File: src/rtl/cmos_capture_rgb565.sv
`default_nettype none
// ============================================================================
// Module   : cmos_capture_rgb565
// Brief    : OV7670 byte-bus capture, RGB565 packing, frame skip, geometry check
// Revision : 1.0
// ============================================================================
module cmos_capture_rgb565 #(
    parameter int FRAME_SKIP = 10,
    parameter int H_PIXELS   = 640,
    parameter int V_LINES    = 480
) (
    input  logic        clk,
    input  logic        rst_n,
    input  logic        init_done,
    input  logic        cmos_vsync,
    input  logic        cmos_href,
    input  logic [7:0]  cmos_data,
    output logic        cmos_frame_clken,
    output logic [15:0] cmos_frame_data,
    output logic        cmos_frame_valid,
    output logic [7:0]  frame_cnt,
    output logic        geom_err
);

    localparam logic [1:0]  S_WAIT_INIT = 2'd0;
    localparam logic [1:0]  S_SKIP      = 2'd1;
    localparam logic [1:0]  S_CAPTURE   = 2'd2;
    localparam logic [3:0]  c_skip_last = 4'(FRAME_SKIP - 1);
    localparam logic [10:0] c_h_pixels  = 11'(H_PIXELS);
    localparam logic [9:0]  c_v_lines   = 10'(V_LINES);

    logic        r_init_s1, r_init_s2;
    logic        r_vs1, r_vs2, r_href1, r_href2;
    logic [7:0]  r_data1;
    logic [1:0]  r_state, w_state_nxt;
    logic [3:0]  r_skip_cnt;
    logic        r_toggle;
    logic [7:0]  r_hi_byte;
    logic        r_pair_valid;
    logic [15:0] r_pair_data;
    logic [10:0] r_pix_cnt;
    logic [9:0]  r_line_cnt, w_line_eff;
    logic        r_chk_arm;
    logic        w_vs_rise, w_href_fall, w_init_ok, w_pair_done;
    logic        w_capture, w_valid_nxt;

    assign w_vs_rise   = r_vs1 & ~r_vs2;
    assign w_href_fall = ~r_href1 & r_href2;
    assign w_init_ok   = r_init_s2;
    assign w_pair_done = r_href1 & r_toggle;

    always_ff @(posedge clk or negedge rst_n) begin
        if (!rst_n) begin
            r_init_s1 <= 1'b0;
            r_init_s2 <= 1'b0;
            r_vs1     <= 1'b0;
            r_vs2     <= 1'b0;
            r_href1   <= 1'b0;
            r_href2   <= 1'b0;
            r_data1   <= 8'h00;
        end else begin
            r_init_s1 <= init_done;
            r_init_s2 <= r_init_s1;
            r_vs1     <= cmos_vsync;
            r_vs2     <= r_vs1;
            r_href1   <= cmos_href;
            r_href2   <= r_href1;
            r_data1   <= cmos_data;
        end
    end

    always_ff @(posedge clk or negedge rst_n) begin
        if (!rst_n) begin
            r_state <= S_WAIT_INIT;
        end else begin
            r_state <= w_state_nxt;
        end
    end

    always_comb begin
        w_state_nxt = r_state;
        case (r_state)
            S_WAIT_INIT: if (w_init_ok && w_vs_rise) w_state_nxt = S_SKIP;
            S_SKIP: begin
                if (!w_init_ok)
                    w_state_nxt = S_WAIT_INIT;
                else if (w_vs_rise && (r_skip_cnt == c_skip_last))
                    w_state_nxt = S_CAPTURE;
            end
            S_CAPTURE:   if (!w_init_ok) w_state_nxt = S_WAIT_INIT;
            default:     w_state_nxt = S_WAIT_INIT;
        endcase
    end

    // Losing init_done while capturing counts as leaving capture this cycle.
    always_comb begin
        w_capture   = (r_state == S_CAPTURE) && w_init_ok;
        w_valid_nxt = (w_state_nxt == S_CAPTURE);
    end

    always_ff @(posedge clk or negedge rst_n) begin
        if (!rst_n) begin
            r_skip_cnt <= 4'd0;
        end else if (r_state != S_SKIP) begin
            r_skip_cnt <= 4'd0;
        end else if (w_vs_rise) begin
            r_skip_cnt <= r_skip_cnt + 4'd1;
        end
    end

    always_ff @(posedge clk or negedge rst_n) begin
        if (!rst_n) begin
            r_toggle     <= 1'b0;
            r_hi_byte    <= 8'h00;
            r_pair_valid <= 1'b0;
            r_pair_data  <= 16'h0000;
        end else begin
            if (!r_href1 || !w_init_ok)
                r_toggle <= 1'b0;
            else
                r_toggle <= ~r_toggle;
            if (r_href1 && !r_toggle)
                r_hi_byte <= r_data1;
            r_pair_valid <= w_pair_done && w_capture;
            if (w_pair_done)
                r_pair_data <= {r_hi_byte, r_data1};
        end
    end

    always_ff @(posedge clk or negedge rst_n) begin
        if (!rst_n) begin
            cmos_frame_clken <= 1'b0;
            cmos_frame_data  <= 16'h0000;
            cmos_frame_valid <= 1'b0;
        end else begin
            cmos_frame_clken <= r_pair_valid && w_valid_nxt;
            if (r_pair_valid && w_valid_nxt)
                cmos_frame_data <= r_pair_data;
            cmos_frame_valid <= w_valid_nxt;
        end
    end

    // Line count including a line ending on this very cycle.
    always_comb begin
        w_line_eff = r_line_cnt;
        if (w_href_fall && (r_line_cnt != '1))
            w_line_eff = r_line_cnt + 10'd1;
    end

    always_ff @(posedge clk or negedge rst_n) begin
        if (!rst_n) begin
            r_pix_cnt  <= 11'd0;
            r_line_cnt <= 10'd0;
            r_chk_arm  <= 1'b0;
            geom_err   <= 1'b0;
            frame_cnt  <= 8'd0;
        end else if (!w_capture) begin
            r_pix_cnt  <= 11'd0;
            r_line_cnt <= 10'd0;
            r_chk_arm  <= 1'b0;
        end else begin
            if (w_href_fall)
                r_pix_cnt <= 11'd0;
            else if (w_pair_done && (r_pix_cnt != '1))
                r_pix_cnt <= r_pix_cnt + 11'd1;
            if (w_href_fall && ((r_pix_cnt != c_h_pixels) || r_toggle))
                geom_err <= 1'b1;
            if (w_vs_rise) begin
                if (r_chk_arm && (w_line_eff != c_v_lines))
                    geom_err <= 1'b1;
                r_line_cnt <= 10'd0;
                r_chk_arm  <= 1'b1;
                frame_cnt  <= frame_cnt + 8'd1;
            end else begin
                r_line_cnt <= w_line_eff;
            end
        end
    end

endmodule
`default_nettype wire

File: config.mk
export PLATFORM = ihp-sg13g2
export DESIGN_NAME = cmos_capture_rgb565
export DESIGN_NICKNAME = d
export VERILOG_FILES = /design/src/rtl/cmos_capture_rgb565.sv
export SDC_FILE = /design/constraint.sdc
export NUM_CORES = 1
export LEC_CHECK = 0
export ABC_CLOCK_PERIOD_IN_PS = 2000
export BUFFER_PORTS_ARGS = -buffer_cell sg13g2_buf_2
export CORE_UTILIZATION = 62
export CTS_BUF_LIST = sg13g2_buf_4 sg13g2_buf_8 sg13g2_buf_16
export CTS_CLUSTER_DIAMETER = 100
export DETAILED_ROUTE_END_ITERATION = 16
export PLACE_DENSITY_LB_ADDON = 0.25
export SETUP_SLACK_MARGIN = 0.1
export SYNTH_ARGS = -nofsm -noshare
export SYNTH_HDL_FRONTEND = slang
export SYNTH_SLANG_ARGS = --single-unit
export TNS_END_PERCENT = 20
File: constraint.sdc
create_clock -name clk -period 2 [get_ports clk]
set_input_delay 0.1 -clock clk [delete_from_list [all_inputs] [get_ports clk]]
set_output_delay 0.1 -clock clk [all_outputs]
set_load 0.05 [all_outputs]
==> results of run 1 <==
## final timing paths
kind                                  from                  to  slack [ns]  cells after the start
max in group asynchronous            rst_n  cmos_frame_data[5]        1.08                      5
worst min register to register   r_init_s1           r_init_s2        0.21                      0
worst min-delay path             init_done           r_init_s1        0.10                      2
worst max-delay path            r_state[0]        frame_cnt[7]        0.69                      5
min in group asynchronous            rst_n       r_pix_cnt[10]        0.23                      2
worst max register to register  r_state[0]        frame_cnt[7]        0.69                      5
## logic make-up after synthesis
group,after synthesis
AO/OA/AOI/OAI,20
XOR/XNOR,25
buffers and inverters,25
flip-flops,94
multiplexers,40
AND/OR/NAND/NOR,113
## final cells by class
| cell class | count | share of cell area |
|---|---|---|
| clock inverter | 2 | 0.00128 |
| timing repair buffer | 76 | 0.0860 |
| inverter | 15 | 0.00960 |
| sequential | 94 | 0.541 |
| clock buffer | 17 | 0.0870 |
| multi-input combinational | 198 | 0.275 |
## where the power goes
part           total (uW)  switching, uW  internal [uW]
registers            2710           41.4           2670
clock network        1750            530           1220
logic                 130           49.5           80.0
## registers in the layout, summed over array words and instances, names as in the netlist, 4 cells and up
register         cells
r_skip_cnt           4
frame_cnt            8
r_pix_cnt           11
r_pair_data         16
cmos_frame_data     16
r_hi_byte            8
r_line_cnt          10
r_data1              8
## synthesized netlist by cell type
cell / number
a22oi_1: 2
nor2_1: 30
a221oi_1: 3
dfrbpq_1: 94
and4_1: 2
buf_1: 6
xor2_1: 7
nand2_2: 1
mux2_1: 40
a21oi_2: 1
buf_16: 1
nand2_1: 13
xnor2_1: 18
nand4_1: 7
nand3_1: 9
nor4_1: 8
nand3b_1: 3
inv_1: 15
and2_1: 3
or4_1: 2
or2_1: 4
nor3_1: 15
nand2b_1: 8
nand2b_2: 1
a21oi_1: 7
buf_2: 2
buf_8: 1
nor4_2: 2
nor2b_1: 5
o21ai_1: 7
## layer usage
layer / part of all wire / up-vias / global-route usage
Metal4: 0.017 / 0 / 0.000231
Metal5: 0 / - / 0
Metal2: 0.59 / 1090 / 0.197
Metal3: 0.40 / 42 / 0.104
Metal1: - / 1338 / -
## stage by stage
step	utilization	power [uW]	hold slack, ns	instances
floorplan	-	2790	0.132	317
global placement	0.667	2850	0.188	371
detailed placement	0.667	2850	0.191	371
CTS	0.751	4620	0.0801	402
global route	0.751	4720	0.0662	402
finish	0.751	4590	0.101	402
## cells in the final DEF (no fill, tap or decap), types with 4 or more instances in the layout
cell type      Yosys  routed
a21oi_1            7       7
buf_1              6      25
buf_16             1      16
buf_2              2      39
dfrbpq_1          94      94
dlygate4sd3_1      0      12
inv_1             15      17
mux2_1            40      40
nand2_1           13      13
nand2b_1           8       8
nand3_1            9       9
nand4_1            7       7
nor2_1            30      30
nor2b_1            5       5
nor3_1            15      15
nor4_1             8       8
o21ai_1            7       7
or2_1              4       4
xnor2_1           18      18
xor2_1             7       7
==> flow_metrics.env, run 1 <==
export IMPL_cts_hold_buf=12
export IMPL_io_buffers=39
export IMPL_grt_pass1_wl_um=16500
export IMPL_synth_top_area_cell="dfrbpq_1"
export IMPL_critPathBufInv=0
export IMPL_avgSynthCellArea_um2=22.6
export IMPL_grt_pass1_vias=2563
export IMPL_final_area_um2=8500
export IMPL_drc=0
export IMPL_setup_viol=0
export IMPL_synth_comb_area_leader="simple AND/OR/NAND/NOR gates"
export IMPL_fin_crit_ns=1.31
export IMPL_synthSimpleGateAreaFrac=0.145
export IMPL_fp_dieArea_um2=20300
export IMPL_overflow=0
export IMPL_period_share=0.656
export IMPL_drive_gt1_frac=0.152
export IMPL_p_leak_uw=0.243
export IMPL_cts_path_max_buffers=2
export IMPL_muxShareOfSynthArea=0.101
export IMPL_setup_worst_path_end_class="flip-flop"
export IMPL_grtUsageTotal=0.0725
export IMPL_timing_setup_tns_ns=0
export IMPL_arrival_ns=1.64
export IMPL_power_density_nw_per_um2=540
export IMPL_area_growth_pct=18.9
export IMPL_cts_made_buffers=17
export IMPL_io_pin_count=40
export IMPL_start_kind="flip-flop"
export IMPL_htree_levels=4
export IMPL_drt_metal2_wl_um=5830
export IMPL_worst_pin_slew_ns=0.328
export IMPL_drt_iter0_markers=120
export IMPL_first_pass_iters=4
export IMPL_critPathMaxStageDelay_ns=0.29
export IMPL_start_util=0.631
export IMPL_fp_row_count=28
export IMPL_worstSetupPathType="flip-flop to flip-flop"
export IMPL_worst_path_max_delay_cell="nand3b_1"
export IMPL_dp_slack_ns=0.692
export IMPL_antenna_found_initial=0
export IMPL_rsz0062_at_grt="no"
export IMPL_violations="fanout limit"
export IMPL_post_dp_hpwl_um=7390
export IMPL_synth_compound_area_frac=0.0289
export IMPL_cts_resized=0
export IMPL_antennaDiodeCount=0
export IMPL_outcome="complete, but fails checks"
export IMPL_dr_wl_metal4_um=173
export IMPL_crit_required_ns=2.33
export IMPL_fp_dieH_um=142
export IMPL_drv_fanout=1
export IMPL_synth_cells=317
export IMPL_fin_worst_skew_ns=0.00920
export IMPL_netlist_top_cells_area="dfrbpq_1 (64%), mux2_1 (10%), xnor2_1 (3.7%)"
export IMPL_yosysTopAreaCellShare=0.644
export IMPL_yosysWarnings=1
export IMPL_netlist_cell_type_count=30
export IMPL_vdd_ir_drop_max_uv=6420
export IMPL_multi_input_area_um2=2340
export IMPL_globalplace_congestion=0.465
export IMPL_vias=2470
export IMPL_synth_xor_area_share=0.0507
export IMPL_ys_seq_area_frac=0.644
export IMPL_path_delay_family="simple AND/OR/NAND/NOR gates"
export IMPL_finalMaxSlewViolations=0
export IMPL_avgRoutedWirePerCell_um=24.7
export IMPL_grt_start_max_net_pins=17
export IMPL_tap_cells=0
export IMPL_finalWorstSetupSlack_ns=0.688
export IMPL_vias_per_cell=6.14
export IMPL_cts_clk_slew_worst_paths_ns=0.04
export IMPL_drv_cap=0
export IMPL_ant_nets=0
export IMPL_seqCellArea_um2=4600
export IMPL_routed_wl_um=9950
export IMPL_hold_viol=0
export IMPL_nets=415
export IMPL_worstPathCellList="nand3b_1 -> nor4_2 -> nand4_1 -> or2_1 -> xnor2_1"
export IMPL_synth_seq_cells=94
export IMPL_fmax_ghz=0.762
export IMPL_cts_setup_buffers=0
export IMPL_dpl_cell_area_um2=7560
export IMPL_metal3_length_um=3950
export IMPL_fill_cells=442
export IMPL_core_um2=11300
export IMPL_hold_class="input port to flip-flop"
export IMPL_die_w_um=142
export IMPL_cts_sinks=94
export IMPL_syn_nets=330
export IMPL_cts_root_buf="buf_4"
export IMPL_cp_max_fo=8
export IMPL_slew_headroom=0.869
export IMPL_clk_latency_ns=0.46
export IMPL_cts_tree="done"
export IMPL_synth_area_um2=7150
No activity file was read; power rests on OpenSTA's default activity.
==> run 2: changes to the inputs <==
Settings changed: ABC_CLOCK_PERIOD_IN_PS 2000 to 1100, CORE_UTILIZATION 62 to 52.
Clock period 2 ns to 1.1 ns, I/O delays scaled along.
==> run 2 against run 1 <==
Net effect: largest power group unchanged; setup slack got worse by 0.71 ns; total power increased by 85%; clock-buffer cell count unchanged; critical endpoint is now r_line_cnt[8]; the run ends with fanout limit, setup timing unresolved; highest routed layer unchanged.
==> flow_metrics.env, run 2 (synthesis gave the netlist of run 1 again) <==
export IMPL_r2r_start="r_line_cnt[5]"
export IMPL_final_util=0.699
export IMPL_crit_top_cell="nand3_1"
export IMPL_worst_pin_slew_ns=0.331
export IMPL_fin_worst_skew_ns=0.0124
export IMPL_worstSetupPathType="flip-flop to flip-flop"
export IMPL_cp_max_fo=4
export IMPL_period_share=1.02
export IMPL_grt_use_metal3=0.0992
export IMPL_core_um2=13200
export IMPL_intPower_uw=7270
export IMPL_vias=2717
export IMPL_overflow=0
export IMPL_cts_clk_slew_worst_paths_ns=0.04
export IMPL_clkPwrFrac=0.391
export IMPL_power_density_nw_per_um2=920
export IMPL_fin_crit_ns=1.12
export IMPL_cts_made_buffers=17
export IMPL_drv_fanout=1
export IMPL_violations="fanout limit, setup timing"
export IMPL_grtUsageTotal=0.0663
export IMPL_crit_required_ns=1.44
export IMPL_p_seq_frac=0.579
export IMPL_busiest_layer="Metal2"
export IMPL_fill_cells=559
export IMPL_r2r_slack_ns=-0.02
export IMPL_drt_iter0_markers=110
export IMPL_p_sw_uw=1230
export IMPL_grt_util_metal4=0.000782
export IMPL_worstPathCellList="nand3_1 -> buf_1 -> nor4_2 -> nand3_1 -> xor2_1 -> nor2_1"
export IMPL_use_metal2=0.174
export IMPL_start_kind="flip-flop"
export IMPL_tap_cells=0
export IMPL_drive_gt1_frac=0.236
export IMPL_area_growth_pct=29.3
export IMPL_top_regs="cmos_frame_data: 16 flops, r_pair_data: 16 flops, r_pix_cnt: 11 flops"
export IMPL_post_dp_hpwl_um=7610
export IMPL_hold_start="cmos_data[4]"
export IMPL_vdd_ir_drop_max_uv=10500
export IMPL_final_cell_mix="dfrbpq_1 (82), buf_1 (60), buf_2 (58)"
export IMPL_whs_path_depth=2
export IMPL_fp_row_count=30
export IMPL_arrival_ns=1.46
export IMPL_grt_pass1_wl_um=17700
export IMPL_r2r_end="r_line_cnt[8]"
export IMPL_slew_headroom=0.868
export IMPL_start_util=0.541
export IMPL_hold_class="input port to flip-flop"
export IMPL_antenna_found_initial=0
export IMPL_die_w_um=152
export IMPL_fp_dieArea_um2=23200
export IMPL_drv_cap=0
export IMPL_nets=475
export IMPL_avgRoutedWirePerCell_um=22.9
export IMPL_antennaDiodeCount=0
export IMPL_rsz0062_at_grt="yes"
export IMPL_layout_commonest_cell="dfrbpq_1"
export IMPL_finalMaxSlewViolations=0
export IMPL_setup_worst_path_end_class="flip-flop"
export IMPL_cts_tree="done"
export IMPL_io_buffers=39
export IMPL_io_pin_count=40
export IMPL_setup_viol=2
export IMPL_clk_latency_ns=0.46
export IMPL_dpl_cell_area_um2=7910
export IMPL_p_total_uw=8500
export IMPL_dp_slack_ns=-0.00415
export IMPL_critPathMaxStageDelay_ns=0.21
export IMPL_cts_root_buf="buf_4"
export IMPL_routed_wl_um=10900
export IMPL_p_leak_uw=0.324
export IMPL_r2r_cells=6
export IMPL_hold_path_endpoint="r_data1[4]"
export IMPL_finalWorstSetupSlack_ns=-0.0232
export IMPL_cts_sinks=94
export IMPL_comb_power_share=0.030
export IMPL_first_pass_iters=4
export IMPL_vias_per_cell=5.72
export IMPL_fp_dieH_um=152
export IMPL_hold_viol=0
export IMPL_grt_start_max_net_pins=17
export IMPL_sw_frac_of_total=0.145
export IMPL_final_area_um2=9250
export IMPL_outcome="complete, but fails checks"
export IMPL_globalplace_congestion=0.482
export IMPL_ant_nets=0
export IMPL_worst_path_max_delay_cell="dfrbpq_1"
export IMPL_fmax_ghz=0.890
export IMPL_drc=0
export IMPL_timing_setup_tns_ns=-0.0272
export IMPL_grt_pass1_vias=2800
export IMPL_cts_path_max_buffers=2
export IMPL_htree_levels=4
## run 2: cell count changes in the layout (fill, tap and decap cells not counted), sizes merged
cell,change
buf,+60
inv,+13
## run 2: power groups by stage
stage | registers, uW | logic [uW] | clock network [uW]
6_report | 4920 | 259 | 3320
4_1_cts | 4920 | 258 | 3370
3_3_place_gp | 4970 | 222 | 0
2_1_floorplan | 4950 | 131 | 0
3_5_place_dp | 4970 | 227 | 0
5_1_grt | 4940 | 285 | 3530
## run 2: worst max path at each step
stage,start,end
finish,r_line_cnt[5],r_line_cnt[8]
global route,r_line_cnt[5],r_line_cnt[8]
floorplan,cmos_frame_valid,frame_cnt[7]
global placement,r_line_cnt[6],r_line_cnt[4]
CTS,r_line_cnt[4],r_line_cnt[8]
detailed placement,r_pix_cnt[6],r_pix_cnt[2]
## run 2: what timing repair did
action	CTS	global route
setup endpoints to repair	44	45
hold buffers	12	0
gates resized for setup	9	26
setup buffers	10	10
endpoints found under the hold margin	29	0
pin swaps	11	20
## run 2: layer usage
layer / up-vias / part of all wire / routed length, um
Metal1: 1479 / - / -
Metal2: 1187 / 0.55 / 5990
Metal3: 51 / 0.42 / 4600
Metal4: 0 / 0.027 / 297
Metal5: - / 0 / 0
## run 2: area by class of cell
cell class | instances | area [um^2] | area share
repair buffers | 136 | 1280 | 0.139
inverters | 15 | 81.6 | 0.00883
multi-input cells | 198 | 2430 | 0.263
clock inverters | 15 | 81.6 | 0.00883
clock buffers | 17 | 740 | 0.0801
flip-flops and latches | 94 | 4630 | 0.500
## run 2: worst max-delay path: cells and delay by family, from the launching register on
kind	cells	cell delay, ns
xor+xnor	1	0.13
buf+inv	1	0.11
flops	1	0.21
simple gates	4	0.57
## run 2: metrics by stage
step	hold slack (ns)	cells
4_1_cts	0.0411	465
6_report	0.0540	475
3_5_place_dp	0.147	411
5_1_grt	0.00234	475
3_3_place_gp	0.146	411
2_1_floorplan	0.0872	317
==> run 3: changes to the inputs <==
Settings changed: CTS_BUF_LIST sg13g2_buf_4 sg13g2_buf_8 sg13g2_buf_16 to default, REMOVE_ABC_BUFFERS from default to 1.
==> run 3 against run 2 <==
Net effect: the flow finishes with violations (fanout limit); sequential power about the same; combinational power increased by 5%; non-clock buffer count increased by 8; total power is 17% lower; die area stayed put; hold slack improved by 0.13 ns; maximum frequency increased by 2.7%; critical path depth unchanged; clock-buffer cell count is the same; sequential share of layout area rose by 1.9 points; flip-flop and latch count unchanged; global-route usage shrank 0.22 points.
==> flow_metrics.env, run 3 (synthesis gave the netlist of run 1 again) <==
export IMPL_r2r_slack_ns=0.007
export IMPL_seqCellArea_um2=4620
export IMPL_cts_tree="done"
export IMPL_setup_viol=0
export IMPL_fp_dieH_um=152
export IMPL_r2r_cells=6
export IMPL_fmax_ghz=0.915
export IMPL_vias_per_cell=5.88
export IMPL_cp_max_fo=4
export IMPL_whs_path_depth=2
export IMPL_core_um2=13200
export IMPL_hold_class="input port to flip-flop"
export IMPL_p_leak_uw=0.335
export IMPL_cts_sinks=94
export IMPL_antenna_found_initial=0
export IMPL_violations="fanout limit"
export IMPL_worstSetupPathType="flip-flop to flip-flop"
export IMPL_post_dp_hpwl_um=7880
export IMPL_cts_root_buf="buf_4"
export IMPL_p_total_uw=7090
export IMPL_drv_cap=0
export IMPL_drt_iter0_markers=168
export IMPL_finalWorstSetupSlack_ns=0.00658
export IMPL_start_kind="flip-flop"
export IMPL_hold_viol=0
export IMPL_overflow=0
export IMPL_period_share=0.994
export IMPL_setup_worst_path_end_class="flip-flop"
export IMPL_finalMaxSlewViolations=0
export IMPL_r2r_end="r_line_cnt[8]"
export IMPL_clk_latency_ns=0.33
export IMPL_vias=2763
export IMPL_fin_crit_ns=1.09
export IMPL_top_regs="cmos_frame_data: 16 flops, r_pair_data: 16 flops, r_pix_cnt: 11 flops"
export IMPL_final_cell_mix="dfrbpq_1 (85), buf_1 (73), buf_2 (51)"
export IMPL_first_pass_iters=4
export IMPL_arrival_ns=1.31
export IMPL_htree_levels=4
export IMPL_whs_ns=0.182
export IMPL_crit_required_ns=1.31
export IMPL_outcome="complete, but fails checks"
export IMPL_antennaDiodeCount=0
export IMPL_hold_start="cmos_data[3]"
export IMPL_layout_commonest_cell="dfrbpq_1"
export IMPL_final_util=0.672
export IMPL_fill_cells=584
export IMPL_drv_fanout=1
export IMPL_avgRoutedWirePerCell_um=23.2
export IMPL_dpl_cell_area_um2=7970
export IMPL_fin_worst_skew_ns=0.00676
export IMPL_multi_input_area_um2=2430
export IMPL_final_area_um2=8890
export IMPL_dp_slack_ns=0.00591
export IMPL_grtUsageTotal=0.0641
export IMPL_start_util=0.541
export IMPL_globalplace_congestion=0.473
export IMPL_power_density_nw_per_um2=797
export IMPL_nets=483
export IMPL_worst_pin_slew_ns=0.236
export IMPL_grt_pass1_wl_um=17300
export IMPL_io_pin_count=40
export IMPL_area_growth_pct=24.3
export IMPL_hold_path_endpoint="r_data1[3]"
export IMPL_fp_row_count=30
export IMPL_cts_clk_slew_worst_paths_ns=0.03
export IMPL_cts_path_max_buffers=2
export IMPL_drc=0
export IMPL_fp_dieArea_um2=23200
export IMPL_rsz0062_at_grt="yes"
export IMPL_routed_wl_um=10900
export IMPL_grt_pass1_vias=2862
export IMPL_die_w_um=152
export IMPL_grt_start_max_net_pins=17
export IMPL_slew_headroom=0.906
export IMPL_ant_nets=0
export IMPL_tap_cells=0
export IMPL_cts_made_buffers=17
export IMPL_drive_gt1_frac=0.226
export IMPL_vdd_ir_drop_max_uv=11600
export IMPL_io_buffers=39
export IMPL_r2r_start="r_line_cnt[3]"
[run 3: cell types whose count changed in the layout (fill, tap and decap cells not counted), sizes merged]
| cell | before | now |
|---|---|---|
| buf | 141 | 149 |
| inv | 30 | 17 |
[run 3: cell type report]
class | instances | area share
Clock buffer | 17 | 0.0441
Clock inverter | 2 | 0.00122
Multi-Input combinational cell | 198 | 0.274
Sequential cell | 94 | 0.520
Inverter | 15 | 0.00918
Timing Repair Buffer | 144 | 0.152
[run 3: what timing repair did]
item / CTS / global route
hold buffers: 12 / 0
pin swaps: 3 / 32
endpoints found under the hold margin: 15 / 0
resized for setup: 4 / 31
endpoints found under the setup margin: 47 / 59
setup buffers: 6 / 17
[run 3: routing by layer]
layer	GRT usage	up-vias	wire, um
Metal2	0.166	1222	6190
Metal3	0.0984	64	4470
Metal4	0	0	263
Metal1	-	1477	-
Metal5	0	-	0
[run 3: worst max-delay path by stage]
| stage | depth (start not counted) | slack (ns) | startpoint | end |
|---|---|---|---|---|
| 4_1_cts | 7 | 0.02 | r_state[0] | cmos_frame_data[7] |
| 2_1_floorplan | 5 | -0.30 | r_href1 | r_pix_cnt[8] |
| 6_report | 6 | 0.007 | r_line_cnt[3] | r_line_cnt[8] |
| 3_3_place_gp | 6 | 0.05 | r_vs2 | cmos_frame_data[6] |
| 5_1_grt | 7 | -0.08 | r_line_cnt[3] | geom_err |
| 3_5_place_dp | 6 | 0.006 | r_vs2 | cmos_frame_data[7] |
[run 3: power by group]
part           internal (uW)  switching [uW]
clock network           1100             790
logic                    168             104
registers               4850            68.8
total                   6120             962
[run 3: stage by stage]
stage	setup TNS, ns	instances
2_1_floorplan	-5.25	307
3_3_place_gp	0	416
3_5_place_dp	0	416
4_1_cts	0	453
5_1_grt	-1.01	470
6_report	0	470
[run 3: critical path, cell delays in order (launching register included)]
cell,delay (ns)
dfrbpq_2,0.19
nand3_1,0.14
buf_2,0.13
nor4_2,0.20
nand3_1,0.14
xor2_1,0.12
nor2_1,0.05
